`config.mk`:
```
export PLATFORM = ihp-sg13g2
export DESIGN_NAME = alu_operand_loader
export DESIGN_NICKNAME = d
export VERILOG_FILES = /design/src/rtl/alu_operand_loader.sv
export SDC_FILE = /design/constraint.sdc
export NUM_CORES = 1
export LEC_CHECK = 0
export BUFFER_PORTS_ARGS = -buffer_cell sg13g2_buf_1
export CAP_MARGIN = 20
export CORE_ASPECT_RATIO = 0.75
export CORE_UTILIZATION = 46
export DETAILED_ROUTE_END_ITERATION = 6
export PLACE_DENSITY = 0.75
export SKIP_CTS_REPAIR_TIMING = 1
export SYNTH_ARGS = -nofsm -noshare
export SYNTH_HDL_FRONTEND = slang
export SYNTH_SLANG_ARGS = --single-unit
export TNS_END_PERCENT = 50
```
`constraint.sdc`:
```
create_clock -name clk -period 1 [get_ports clk]
set_input_delay 0.1 -clock clk [delete_from_list [all_inputs] [get_ports clk]]
set_output_delay 0.1 -clock clk [all_outputs]
set_load 0.1 [all_outputs]
```
`src/rtl/alu_operand_loader.sv`:
```
// rtl/alu_operand_loader.sv - byte-serial command loader that feeds the 8-bit ALU and captures its result.
// Optional accumulate chaining is enabled by defining ALU_ACC_CHAIN_EN.
module alu_operand_loader #(
   parameter int WIDTH   = 8,
   parameter int SETTLE  = 1,
   parameter int TIMEOUT = 255
) (
   input  logic             clk,
   input  logic             rst_n,
   input  logic             ena,
   input  logic [WIDTH-1:0] din,
   input  logic             din_valid,
   input  logic [WIDTH-1:0] alu_result,
   input  logic             alu_cout,
   output logic [WIDTH-1:0] op_a,
   output logic [WIDTH-1:0] op_b,
   output logic [2:0]       op_sel,
   output logic             op_valid,
   output logic [WIDTH-1:0] res_out,
   output logic             res_cout,
   output logic             res_valid,
   output logic             busy,
   output logic             err,
   output logic [2:0]       state
);

   typedef enum logic [1:0] {
      IDLE  = 2'd0,
      GET_A = 2'd1,
      GET_B = 2'd2,
      EXEC  = 2'd3
   } state_t;

   state_t           st, st_nxt;
   logic [3:0]       settle_cnt, settle_nxt;
   logic [7:0]       idle_cnt, idle_nxt;
   logic [WIDTH-1:0] op_a_nxt, op_b_nxt, res_out_nxt;
   logic [2:0]       op_sel_nxt;
   logic             op_valid_nxt, res_cout_nxt, res_valid_nxt, busy_nxt, err_nxt;
   logic             idle_expired;

   assign idle_expired = (idle_cnt == 8'(TIMEOUT - 1));
   assign state        = {1'b0, st};

   // All state advances only on enabled cycles; the next-state logic assumes ena=1.
   always_ff @(posedge clk or negedge rst_n) begin
      if (!rst_n) begin
         st         <= IDLE;
         settle_cnt <= '0;
         idle_cnt   <= '0;
         op_a       <= '0;
         op_b       <= '0;
         op_sel     <= '0;
         op_valid   <= 1'b0;
         res_out    <= '0;
         res_cout   <= 1'b0;
         res_valid  <= 1'b0;
         busy       <= 1'b0;
         err        <= 1'b0;
      end else if (ena) begin
         st         <= st_nxt;
         settle_cnt <= settle_nxt;
         idle_cnt   <= idle_nxt;
         op_a       <= op_a_nxt;
         op_b       <= op_b_nxt;
         op_sel     <= op_sel_nxt;
         op_valid   <= op_valid_nxt;
         res_out    <= res_out_nxt;
         res_cout   <= res_cout_nxt;
         res_valid  <= res_valid_nxt;
         busy       <= busy_nxt;
         err        <= err_nxt;
      end
   end

   always_comb begin
      st_nxt        = st;
      settle_nxt    = settle_cnt;
      idle_nxt      = idle_cnt;
      op_a_nxt      = op_a;
      op_b_nxt      = op_b;
      op_sel_nxt    = op_sel;
      op_valid_nxt  = op_valid;
      res_out_nxt   = res_out;
      res_cout_nxt  = res_cout;
      res_valid_nxt = res_valid;
      busy_nxt      = busy;
      err_nxt       = err;

      case (st)
         IDLE: begin
            if (din_valid) begin
               op_sel_nxt    = din[2:0];
               res_valid_nxt = 1'b0;
               err_nxt       = 1'b0;
               idle_nxt      = '0;
               st_nxt        = GET_A;
`ifdef ALU_ACC_CHAIN_EN
               if (din[3] && res_valid) begin
                  op_a_nxt = res_out;
                  st_nxt   = GET_B;
               end
`endif
            end
         end
         GET_A: begin
            if (din_valid) begin
               op_a_nxt = din;
               idle_nxt = '0;
               st_nxt   = GET_B;
            end else if (idle_expired) begin
               err_nxt  = 1'b1;
               idle_nxt = '0;
               st_nxt   = IDLE;
            end else begin
               idle_nxt = idle_cnt + 8'd1;
            end
         end
         GET_B: begin
            // A beat arriving on the expiry cycle takes priority over the timeout.
            if (din_valid) begin
               op_b_nxt     = din;
               op_valid_nxt = 1'b1;
               busy_nxt     = 1'b1;
               settle_nxt   = 4'(SETTLE);
               idle_nxt     = '0;
               st_nxt       = EXEC;
            end else if (idle_expired) begin
               err_nxt  = 1'b1;
               idle_nxt = '0;
               st_nxt   = IDLE;
            end else begin
               idle_nxt = idle_cnt + 8'd1;
            end
         end
         EXEC: begin
            if (settle_cnt == 4'd1) begin
               res_out_nxt   = alu_result;
               res_cout_nxt  = alu_cout;
               res_valid_nxt = 1'b1;
               op_valid_nxt  = 1'b0;
               busy_nxt      = 1'b0;
               settle_nxt    = '0;
               st_nxt        = IDLE;
            end else begin
               settle_nxt = settle_cnt - 4'd1;
            end
         end
         default: st_nxt = IDLE;
      endcase
   end

endmodule

```
`ihp-sg13g2_excerpts/config.mk`:
```
# From ihp-sg13g2/config.mk (excerpt)
# A value set with ?= is a default, which the design's own settings replace.
export DONT_USE_CELLS += \
sg13g2_lgcp_1 \
sg13g2_sighold \
sg13g2_slgcp_1 \
sg13g2_dfrbp_2
export CORE_MARGIN ?= 17.5
export PLACE_DENSITY ?= 0.65
export MIN_ROUTING_LAYER    ?= Metal2
export MAX_ROUTING_LAYER    ?= Metal5
```
`ihp-sg13g2_excerpts/tech.lef`:
```
# From ihp-sg13g2/lef/sg13g2_tech.lef (excerpt)
LAYER Metal1
  TYPE ROUTING ;
  DIRECTION HORIZONTAL ;
  PITCH 0.42 ;
  WIDTH 0.16 ;
END Metal1
LAYER Metal2
  TYPE ROUTING ;
  DIRECTION VERTICAL ;
  PITCH 0.48 ;
  WIDTH 0.20 ;
END Metal2
LAYER Metal3
  TYPE ROUTING ;
  DIRECTION HORIZONTAL ;
  PITCH 0.42 ;
  WIDTH 0.20 ;
END Metal3
LAYER Metal4
  TYPE ROUTING ;
  DIRECTION VERTICAL ;
  PITCH 0.48 ;
  WIDTH 0.20 ;
END Metal4
LAYER Metal5
  TYPE ROUTING ;
  DIRECTION HORIZONTAL ;
  PITCH 0.42 ;
  WIDTH 0.20 ;
END Metal5
# From ihp-sg13g2/lef/sg13g2_stdcell.lef (excerpt)
SITE CoreSite
  CLASS CORE ;
  SIZE 0.48 BY 3.78 ;
END CoreSite
```
`ihp-sg13g2_excerpts/setRC.tcl`:
```
# From ihp-sg13g2/setRC.tcl (excerpt)
# Resistance in kohm and capacitance in pF, per um of wire. Final timing uses extracted values instead.
set_layer_rc -layer Metal2 -resistance 2.53519E-03 -capacitance 1.69121E-04
set_layer_rc -layer Metal3 -resistance 1.54329E-03 -capacitance 1.82832E-04
set_layer_rc -layer Metal4 -resistance 6.31424E-04 -capacitance 1.66454E-04
set_layer_rc -layer Metal5 -resistance 6.84051E-04 -capacitance 8.57431E-05
set_wire_rc -signal -resistance 2.07259E-03 -capacitance 1.73072E-04
set_wire_rc -clock -resistance 2.48603E-03 -capacitance 1.44812E-04
```
`ihp-sg13g2_excerpts/cells.lib`:
```
/* An excerpt, not the whole library; the values are those that the flow read. It holds, for a
   selection of cell families, the type with the most instances after synthesis. It also covers part
   of the worst setup path after layout. Delay tables are given for some arcs of that path, cut to
   the rows and columns near its slews and loads. Where several tables fit an arc's edges, the
   slowest sets its delay; tables that set no delay on this path are left out. Further tables are
   examples, with their first few index points only. Everything else is left out. */
/* ihp-sg13g2/lib/sg13g2_stdcell_typ_1p20V_25C.lib */
library (sg13g2_stdcell_typ_1p20V_25C) {
  delay_model : table_lookup;
  capacitive_load_unit (1,pf);
  leakage_power_unit : "1pW";
  time_unit : "1ns";
  voltage_unit : "1V";
  input_threshold_pct_fall : 50;
  input_threshold_pct_rise : 50;
  nom_temperature : 25;
  nom_voltage : 1.2;
  output_threshold_pct_fall : 50;
  output_threshold_pct_rise : 50;
  slew_lower_threshold_pct_fall : 20;
  slew_lower_threshold_pct_rise : 20;
  slew_upper_threshold_pct_fall : 80;
  slew_upper_threshold_pct_rise : 80;
  operating_conditions (sg13g2_stdcell_typ_1p20V_25C) {
    process : 1;
    temperature : 25;
    voltage : 1.2;
  }
  power_lut_template (POWER_7x7ds1) {
    variable_1 : input_transition_time;
    variable_2 : total_output_net_capacitance;
  }
  lu_table_template (TIMING_DELAY_7x7ds1) {
    variable_1 : input_net_transition;
    variable_2 : total_output_net_capacitance;
  }
  power_lut_template (passive_POWER_7x1ds1) {
    variable_1 : input_transition_time;
  }
  cell (sg13g2_a22oi_1) {
    area : 10.8486;
    pin (Y) {
      direction : "output";
      function : "!((A1*A2)+(B1*B2))";
      timing () {
        related_pin : "B2";
        timing_sense : negative_unate;
        timing_type : combinational;
        when : "(A1 * !A2)";
        cell_rise (TIMING_DELAY_7x7ds1) {
          index_1 ("0.0186, 0.0966, 0.174");
          index_2 ("0.001, 0.0234, 0.039");
          values ( \
            "0.0488768, 0.181292, 0.271338", \
            "0.0767183, 0.216653, 0.307048", \
            "0.0944001, 0.250369, 0.341671" \
          );
        }
      }
    }
    pin (A1) {
      direction : "input";
      capacitance : 0.00310361;
      rise_capacitance : 0.00308057;
      fall_capacitance : 0.00312665;
    }
    pin (A2) {
      direction : "input";
      capacitance : 0.00309569;
      rise_capacitance : 0.00314706;
      fall_capacitance : 0.00304433;
    }
    pin (B1) {
      direction : "input";
      capacitance : 0.00303787;
      rise_capacitance : 0.00317505;
      fall_capacitance : 0.0029007;
    }
    pin (B2) {
      direction : "input";
      capacitance : 0.00301539;
      rise_capacitance : 0.00307879;
      fall_capacitance : 0.002952;
    }
  }
  cell (sg13g2_and3_2) {
    area : 12.7008;
    pin (X) {
      direction : "output";
      function : "(A*B*C)";
      timing () {
        related_pin : "C";
        timing_sense : positive_unate;
        timing_type : combinational;
        cell_rise (TIMING_DELAY_7x7ds1) {
          index_1 ("0.0186, 0.0966, 0.174");
          index_2 ("0.001, 0.0468, 0.078");
          values ( \
            "0.125011, 0.213921, 0.259106", \
            "0.155033, 0.24422, 0.289768", \
            "0.177916, 0.268346, 0.313975" \
          );
        }
      }
    }
    pin (A) {
      direction : "input";
      capacitance : 0.00255446;
      rise_capacitance : 0.00255073;
      fall_capacitance : 0.00255819;
    }
    pin (B) {
      direction : "input";
      capacitance : 0.00252396;
      rise_capacitance : 0.00257083;
      fall_capacitance : 0.00247709;
    }
    pin (C) {
      direction : "input";
      capacitance : 0.00252784;
      rise_capacitance : 0.00258596;
      fall_capacitance : 0.00246972;
    }
  }
  cell (sg13g2_buf_2) {
    area : 9.072;
    pin (X) {
      direction : "output";
      function : "A";
      timing () {
        related_pin : "A";
        timing_sense : positive_unate;
        timing_type : combinational;
        cell_fall (TIMING_DELAY_7x7ds1) {
          index_1 ("0.0186, 0.0966, 0.174");
          index_2 ("0.001, 0.0468");
          values ( \
            "0.0610477, 0.122568", \
            "0.0973287, 0.160149", \
            "0.121182, 0.185907" \
          );
        }
      }
    }
    pin (A) {
      direction : "input";
      capacitance : 0.00261926;
      rise_capacitance : 0.002663;
      fall_capacitance : 0.00257552;
    }
  }
  cell (sg13g2_dfrbpq_1) {
    area : 48.9888;
    cell_leakage_power : 510.516;
    pin (Q) {
      direction : "output";
      function : "IQ";
    }
    pin (CLK) {
      direction : "input";
      capacitance : 0.00276968;
      rise_capacitance : 0.00296935;
      fall_capacitance : 0.00253673;
      internal_power () {
        rise_power (passive_POWER_7x1ds1) {
          index_1 ("0.0186, 0.0966, 0.174");
          values ( \
            "0.0110468, 0.0106605, 0.0106869" \
          );
        }
      }
    }
    pin (D) {
      direction : "input";
      capacitance : 0.00141962;
      rise_capacitance : 0.00140953;
      fall_capacitance : 0.00142972;
    }
    pin (RESET_B) {
      direction : "input";
      capacitance : 0.00508666;
      rise_capacitance : 0.00509659;
      fall_capacitance : 0.00507838;
    }
    ff (IQ,IQN) {
      clear : "RESET_B'";
      clocked_on : "CLK";
      next_state : "D";
    }
  }
  cell (sg13g2_dfrbpq_2) {
    area : 50.8032;
    pin (Q) {
      direction : "output";
      function : "IQ";
      timing () {
        related_pin : "CLK";
        timing_sense : non_unate;
        timing_type : rising_edge;
        cell_rise (TIMING_DELAY_7x7ds1) {
          index_1 ("0.0186, 0.0966, 0.174");
          index_2 ("0.001, 0.0468, 0.078");
          values ( \
            "0.167479, 0.239245, 0.282804", \
            "0.205028, 0.276785, 0.320311", \
            "0.230715, 0.302456, 0.345941" \
          );
        }
      }
    }
    pin (CLK) {
      direction : "input";
      capacitance : 0.00277906;
      rise_capacitance : 0.00297907;
      fall_capacitance : 0.00254571;
    }
    pin (D) {
      direction : "input";
      capacitance : 0.00142328;
      rise_capacitance : 0.00141333;
      fall_capacitance : 0.00143324;
    }
    pin (RESET_B) {
      direction : "input";
      capacitance : 0.00513072;
      rise_capacitance : 0.00514108;
      fall_capacitance : 0.00512209;
    }
    ff (IQ,IQN) {
      clear : "RESET_B'";
      clocked_on : "CLK";
      next_state : "D";
    }
  }
  cell (sg13g2_inv_1) {
    area : 5.4432;
    cell_leakage_power : 63.0032;
    pin (Y) {
      direction : "output";
      function : "!(A)";
    }
    pin (A) {
      direction : "input";
      capacitance : 0.00286745;
      rise_capacitance : 0.0029192;
      fall_capacitance : 0.00281571;
    }
  }
  cell (sg13g2_mux2_1) {
    area : 18.144;
    cell_leakage_power : 246.339;
    pin (X) {
      direction : "output";
      function : "(!S*A0)+(S*A1)";
      internal_power () {
        related_pin : "S";
        rise_power (POWER_7x7ds1) {
          index_1 ("0.0186, 0.0966, 0.174");
          index_2 ("0.001, 0.0234, 0.039");
          values ( \
            "0.00907677, 0.00945737, 0.00948487", \
            "0.00898543, 0.00934673, 0.00940513", \
            "0.00895423, 0.00924473, 0.00930633" \
          );
        }
      }
    }
    pin (A0) {
      direction : "input";
      capacitance : 0.00278055;
      rise_capacitance : 0.00282301;
      fall_capacitance : 0.00273808;
    }
    pin (A1) {
      direction : "input";
      capacitance : 0.00288461;
      rise_capacitance : 0.0029269;
      fall_capacitance : 0.00284232;
    }
    pin (S) {
      direction : "input";
      capacitance : 0.00505031;
      rise_capacitance : 0.00509659;
      fall_capacitance : 0.00500403;
    }
  }
  cell (sg13g2_nand4_1) {
    area : 10.8864;
    pin (Y) {
      direction : "output";
      function : "!(A*B*C*D)";
      timing () {
        related_pin : "D";
        timing_sense : negative_unate;
        timing_type : combinational;
        cell_fall (TIMING_DELAY_7x7ds1) {
          index_1 ("0.0186, 0.0966");
          index_2 ("0.001, 0.0234");
          values ( \
            "0.0829563, 0.26089", \
            "0.108794, 0.289985" \
          );
        }
      }
    }
    pin (A) {
      direction : "input";
      capacitance : 0.00287103;
      rise_capacitance : 0.00290247;
      fall_capacitance : 0.00283958;
    }
    pin (B) {
      direction : "input";
      capacitance : 0.00301034;
      rise_capacitance : 0.00310698;
      fall_capacitance : 0.00291369;
    }
    pin (C) {
      direction : "input";
      capacitance : 0.00302907;
      rise_capacitance : 0.00313842;
      fall_capacitance : 0.00291972;
    }
    pin (D) {
      direction : "input";
      capacitance : 0.00299934;
      rise_capacitance : 0.00312127;
      fall_capacitance : 0.00287742;
    }
  }
  cell (sg13g2_or3_2) {
    area : 14.5152;
    pin (X) {
      direction : "output";
      function : "(A+B+C)";
      timing () {
        related_pin : "C";
        timing_sense : positive_unate;
        timing_type : combinational;
        cell_fall (TIMING_DELAY_7x7ds1) {
          index_1 ("0.0186, 0.0966");
          index_2 ("0.001, 0.0468");
          values ( \
            "0.14715, 0.238257", \
            "0.176926, 0.267841" \
          );
        }
      }
    }
    pin (A) {
      direction : "input";
      capacitance : 0.00258569;
      rise_capacitance : 0.00259398;
      fall_capacitance : 0.00257739;
    }
    pin (B) {
      direction : "input";
      capacitance : 0.00252154;
      rise_capacitance : 0.00255633;
      fall_capacitance : 0.00248675;
    }
    pin (C) {
      direction : "input";
      capacitance : 0.00239671;
      rise_capacitance : 0.002495;
      fall_capacitance : 0.00229842;
    }
  }
}
```
# [Word level (Yosys, flattened, before mapping)]
# Cells that the tools add are included.
[word_totals] regBits=45 output_inout_bits=35 wordCells=60
[classes] addsub=2 n_eq_ne=10 mux=22 n_reduce_logical=15
[ops] cell="8-bit 2-to-1 mux" count=3
[ops] cell="3-bit AND reduction" count=7
[ops] cell="8-bit case mux with 2 select lines" count=1
[ops] cell="2-bit 2-to-1 mux" count=5
[ops] cell="8-bit by 1-bit adder with 8-bit output (second input constant)" count=1
[ops] cell="8-bit == test (second input constant)" count=1
[ops] cell="4-bit 2-to-1 mux" count=2
[ops] cell="2-bit inequality test (second input constant)" count=4
[ops] cell="2-bit case mux with 4 select lines" count=1
[ops] cell="4-bit case mux with 2 select lines" count=1
[ops] cell="4-bit AND reduction" count=2
[ops] cell="1-bit 2-to-1 mux" count=6
[ops] cell="1-bit case mux with 2 select lines" count=3
[ops] cell="2-bit nonzero test" count=3
[ops] cell="5-bit AND reduction" count=1
[ops] cell="2-bit == test (second input constant)" count=2
[ops] cell="4-bit by 1-bit == test with 1-bit output (second input constant)" count=1
[ops] cell="4-bit by 1-bit subtractor with 4-bit output (second input constant)" count=1
[ops] cell="2-bit by 1-bit == test with 1-bit output (second input constant)" count=1
[ops] cell="2-bit zero test" count=1
[ops] cell="2-bit by 1-bit inequality test with 1-bit output (second input constant)" count=1
[ops] cell="2-bit OR reduction" count=1

# [Logic depth before layout (Yosys ltp)]
[logic_depth] depth_word=4 mapped_depth=6

# [Worst setup path before layout]
# OpenSTA, ideal clock, no wires.
[synth_path] path_type="register to register" from="reg st[0]" to="reg op_a[0]" setup_time_ps=126 t_arrival_ps=1186 slack_ps=-312 path_stages_with_launch=5 n_path_buf=1 synth_period_minus_slack_ps=1312 path_cell_list="dfrbpq_1 -> buf_8 -> inv_1 -> nor3_2 -> mux2_1"
[synth_via] elab_chain_cells=2
[synth_lines] item="start, declared" line="34" text="state_t st, st_nxt;"
[synth_lines] item="start signal, assigned" line="61" text="st <= st_nxt;"
[synth_lines] item="2-bit by 1-bit == test with 1-bit output" line="90" text="case (st)"
[synth_lines] item="3-bit AND reduction (no source line)"
[synth_lines] item="end signal, assigned" line="64" text="op_a <= op_a_nxt;"
[synth_lines] item="end, declared" line="15" text="output logic [WIDTH-1:0] op_a,"
# No other way between the ends.
# A chain may end at the register's enable or synchronous reset.

# [Worst setup path after layout]
[layout_path] from="reg idle_cnt[0]" to="reg idle_cnt[7]"
[layout_via] elab_chain_cells=4 word_cells_on_any_way=5
[layout_lines] item="start, declared" line="36" text="logic [7:0] idle_cnt, idle_nxt;"
[layout_lines] item="start signal, assigned" line="63" text="idle_cnt <= idle_nxt;"
[layout_lines] item="8-bit by 1-bit adder with 8-bit output / 8-bit == test (equally long branches)" line="116, 133, 42"
[layout_lines] item="8-bit 2-to-1 mux (*)" line="111, 128"
[layout_lines] item="8-bit 2-to-1 mux (*)" line="121" text="if (din_valid) begin"
[layout_lines] item="8-bit case mux with 2 select lines (*)" line="90"
# Every way passes the cells marked *; elsewhere a longest branch is shown, timed or not.

# [The excerpt's cells in the synthesized netlist]
[synth_cell_usage] cell_type="dfrbpq_1" count=45 area_um2=2204.5
[synth_cell_usage] cell_type="mux2_1" count=29 area_um2=526.2
[synth_cell_usage] cell_type="inv_1" count=13 area_um2=70.8
[synth_cell_usage] cell_type="a22oi_1" count=7 area_um2=75.9
[synth_cell_usage] cell_type="or3_2" count=2 area_um2=29.0
[synth_cell_usage] cell_type="nand4_1" count=2 area_um2=21.8
[synth_cell_usage] cell_type="buf_2" count=2 area_um2=18.1
[synth_cell_usage] cell_type="other types (24)" count=73 area_um2=769.3
[synth_cell_usage] cell_type="total" count=173 area_um2=3715.6

# [Slew, load and delay along the final worst setup path]
# With extracted wires. A load is pins plus wire; the timer also models wire resistance, so a delay can differ from the table's value at that load.
[layout_launch] path_type="register to register" launch_clock_arrival_ns=0.2263
[layout_path_arcs] cell_type="dfrbpq_2" arc="CLK -> Q" edge_in_out="rise -> rise" wire_delay_in_ns=0.0000 input_slew_ns=0.0448 load_cap_pF=0.0071 cell_delay_ns=0.1896 out_arrival_ns=0.4159
[layout_path_arcs] cell_type="and3_2" arc="C -> X" edge_in_out="rise -> rise" wire_delay_in_ns=0.0001 input_slew_ns=0.0297 load_cap_pF=0.0133 cell_delay_ns=0.1531 out_arrival_ns=0.5691
[layout_path_arcs] cell_type="nand4_1" arc="D -> Y" edge_in_out="rise -> fall" wire_delay_in_ns=0.0003 input_slew_ns=0.0519 load_cap_pF=0.0044 cell_delay_ns=0.1209 out_arrival_ns=0.6903
[layout_path_arcs] cell_type="buf_2" arc="A -> X" edge_in_out="fall -> fall" wire_delay_in_ns=0.0000 input_slew_ns=0.0903 load_cap_pF=0.0315 cell_delay_ns=0.1359 out_arrival_ns=0.8262
[layout_path_arcs] cell_type="or3_2" arc="C -> X" edge_in_out="fall -> fall" wire_delay_in_ns=0.0004 input_slew_ns=0.0612 load_cap_pF=0.0039 cell_delay_ns=0.1692 out_arrival_ns=0.9958
[layout_path_arcs] cell_type="a22oi_1" arc="B2 -> Y" edge_in_out="fall -> rise" wire_delay_in_ns=0.0000 input_slew_ns=0.0423 load_cap_pF=0.0026 cell_delay_ns=0.0669 out_arrival_ns=1.0628
[layout_capture] t_arrival_ns=1.0628 t_required_ns=1.1021 slack_ns=0.0393

==> metrics.txt <==
IO Count=56; worst hold path depth=2; most instantiated cells after synthesis=45 x dfrbpq_1, 29 x mux2_1, 13 x inv_1, 12 x o21ai_1, 11 x nand2_1; minimum clock period=0.9607 ns; IO buf count=54; flop-to-flop setup slack=0.04 ns; number of buffers created by CTS=9; Overflow after GRT=0; Pre-Repair DR Iteration Count=4; DR iter-0 viols=45; mapped cell area=3716 um2; ANT nets after route=0; YS warnings=1; Global Route Usage Sum=0.06068; placed cells=248; largest net degree at the start of global routing=9; Yosys reg bits=45; Tapcells=0; final-layout fill cell count=388; Final setup viols=0; nets=288; Fmax achieved=1041 MHz; worst min path class=in -> reg; number of max-slew violations in the final report=0; crit path DAT=1.06 ns; fin cells=272; Starting Density=0.4763; RSZ-0062 raised after global routing=yes; Hold Slack=0.06060 ns; Metal4 Use GR=0; Metal3 Use GR=0.1114; initial antenna violation count=0; peak supply drop=17500 uV; clk slew on worst S/H paths=0.04 ns; Worst Setup Start Kind=flop; critical setup path kind=reg -> reg; leakage power=0.2303 uW; most common cell in the synthesized netlist=dfrbpq_1; combinational share of power=0.454; Syn Inst Count=173; clock power share=0.095; Core Util, Final=0.5898; Synth top area share=0.5933; Internal=4807 uW; Hold Path End=res_out[1]; std cell rows=20; DR DRC count=0; Synth area leader=dfrbpq_1; share of cells above drive strength 1=0.2537; DP HPWL=5216 um; H-Tree Level Count=3; Vias/cell=5.673; Synth Area per Inst=21.48 um2; outcome=finished clean; Clock Latency Late Sink=0.23 ns; routed len/inst=24.48 um; PD cells=1805 nW/um2; TritonCTS clock tree=done; CP Max Fanout=7; Mapped Nets=194; Slew HR=0.9112; ant diodes=0; Die X=138.8 um; area delta synth->final=23.83%; WP data required=1.10 ns; die footprint=15660 um2; Worst Reg-to-Reg Cells=5; sequential fraction of design power=0.451; fin crit share=0.9607; Power, Total=8305 uW; number of distinct library cells after synthesis=31; Hold Fails Final Rpt=0; Worst-Margin Slew=0.2226 ns; DR vias=1543; DRT Wirelength=6659 um; Critical Path Source=idle_cnt[0]; sw frac=0.4211; Critical Path End Type=flop; hold_sp=alu_result[1]; Top Usage Layer GRT=Metal2; max cap viols=0; predominant post-synthesis flop cell=dfrbpq_1; sequential share of the synthesized area=0.5933; clk buf depth=2; routability cong.=0.5155; clock root buffer=buf_4; switching power total=3498 uW; FF-to-FF End=idle_cnt[7]; synth top area cells=dfrbpq_1 59%, mux2_1 14%, o21ai_1 2.9%; vias in the first global route=1652; clk sinks=45; max-fanout violation count=0; first-pass GRT wire length=10430 um; overall die height=112.8 um; Layout Skew=0.008799 ns; Metal2 usage in global routing=0.1340; r2r startpoint=idle_cnt[0]; core footprint=7802 um2
==> power groups by stage <==
stage                     clock network (uW)  registers (uW)  logic, uW
final                                    790            3740       3770
after global routing                     874            3810       3950
after CTS                                811            3760       3740
after detailed placement                   0            3790       3730
after global placement                     0            3770       3690
after floorplan                            0            5840        898
==> per-stage QoR <==
stage	cell area, um2	setup slack (ns)	TNS, ns
global placement	4338	0.02086	0
finish	4601	0.03928	0
detailed placement	4338	0.003883	0
global route	4601	-0.01339	-0.02167
floorplan	3730	-0.07824	-1.744
CTS	4514	-0.002696	-0.004631
==> flip-flops by register name, indices dropped and copies added (netlist names) <==
name        count
idle_cnt        8
busy            1
op_b            8
op_sel          3
op_a            8
settle_cnt      4
st              2
res_valid       1
res_out         8
res_cout        1
err             1
==> worst max-delay path by stage <==
stage | endpoint | slack (ns) | cells after the start
after detailed placement | op_b[5] | 0.004 | 5
after global placement | op_b[2] | 0.02 | 5
after floorplan | res_cout | -0.08 | 5
final | idle_cnt[7] | 0.04 | 5
after global routing | idle_cnt[7] | -0.01 | 6
after CTS | res_out[2] | -0.003 | 5
==> cells in the final DEF, fill, tap and decap left out, types with 2 or more instances in the layout <==
| master | instances |
|---|---|
| dfrbpq_2 | 6 |
| nand2_1 | 11 |
| or3_2 | 2 |
| o21ai_1 | 12 |
| or3_1 | 2 |
| nand2b_1 | 3 |
| buf_2 | 39 |
| a22oi_1 | 7 |
| nor4_1 | 2 |
| dfrbpq_1 | 39 |
| nand3b_1 | 3 |
| buf_4 | 11 |
| nor2_1 | 4 |
| buf_8 | 5 |
| nor3_2 | 2 |
| buf_1 | 51 |
| mux2_1 | 29 |
| xnor2_1 | 2 |
| nand3_1 | 7 |
| nand4_1 | 2 |
| a21oi_1 | 5 |
| or4_1 | 2 |
| inv_1 | 15 |
==> final cells by class <==
class                           instances  area [um2]  share of cell area
Sequential cell                        45        2215              0.4815
Clock inverter                          3       16.33            0.003549
Tie cell                                1       7.258            0.001577
Clock buffer                           13       159.7             0.03470
Inverter                               13       76.20             0.01656
Timing Repair Buffer                   93       841.9              0.1830
Multi-Input combinational cell        104        1285              0.2792
==> cells by family (layout without fill, tap and decap cells) <==
logic type / after synthesis / after routing / share of synthesized area
simple gates: 47 / 47 / 0.1250
mux: 29 / 29 / 0.1416
xor+xnor: 3 / 3 / 0.01172
flops: 45 / 45 / 0.5933
buf+inv: 23 / 122 / 0.06104
compound gates: 25 / 25 / 0.06536
other cells: 1 / 1 / 0.001953
==> layer usage <==
layer	wire [um]	up-vias	part of all wire
Metal1	-	835	-
Metal2	3300	700	0.50
Metal3	3328	8	0.50
Metal4	31	0	0.0047
Metal5	0	-	0
==> critical path, cell delays in order, from the launching register on <==
cell      delay [ns]
dfrbpq_2        0.19
and3_2          0.15
nand4_1         0.12
buf_2           0.14
or3_2           0.17
a22oi_1         0.07
Note: power is estimated with default switching activity, not from simulation.
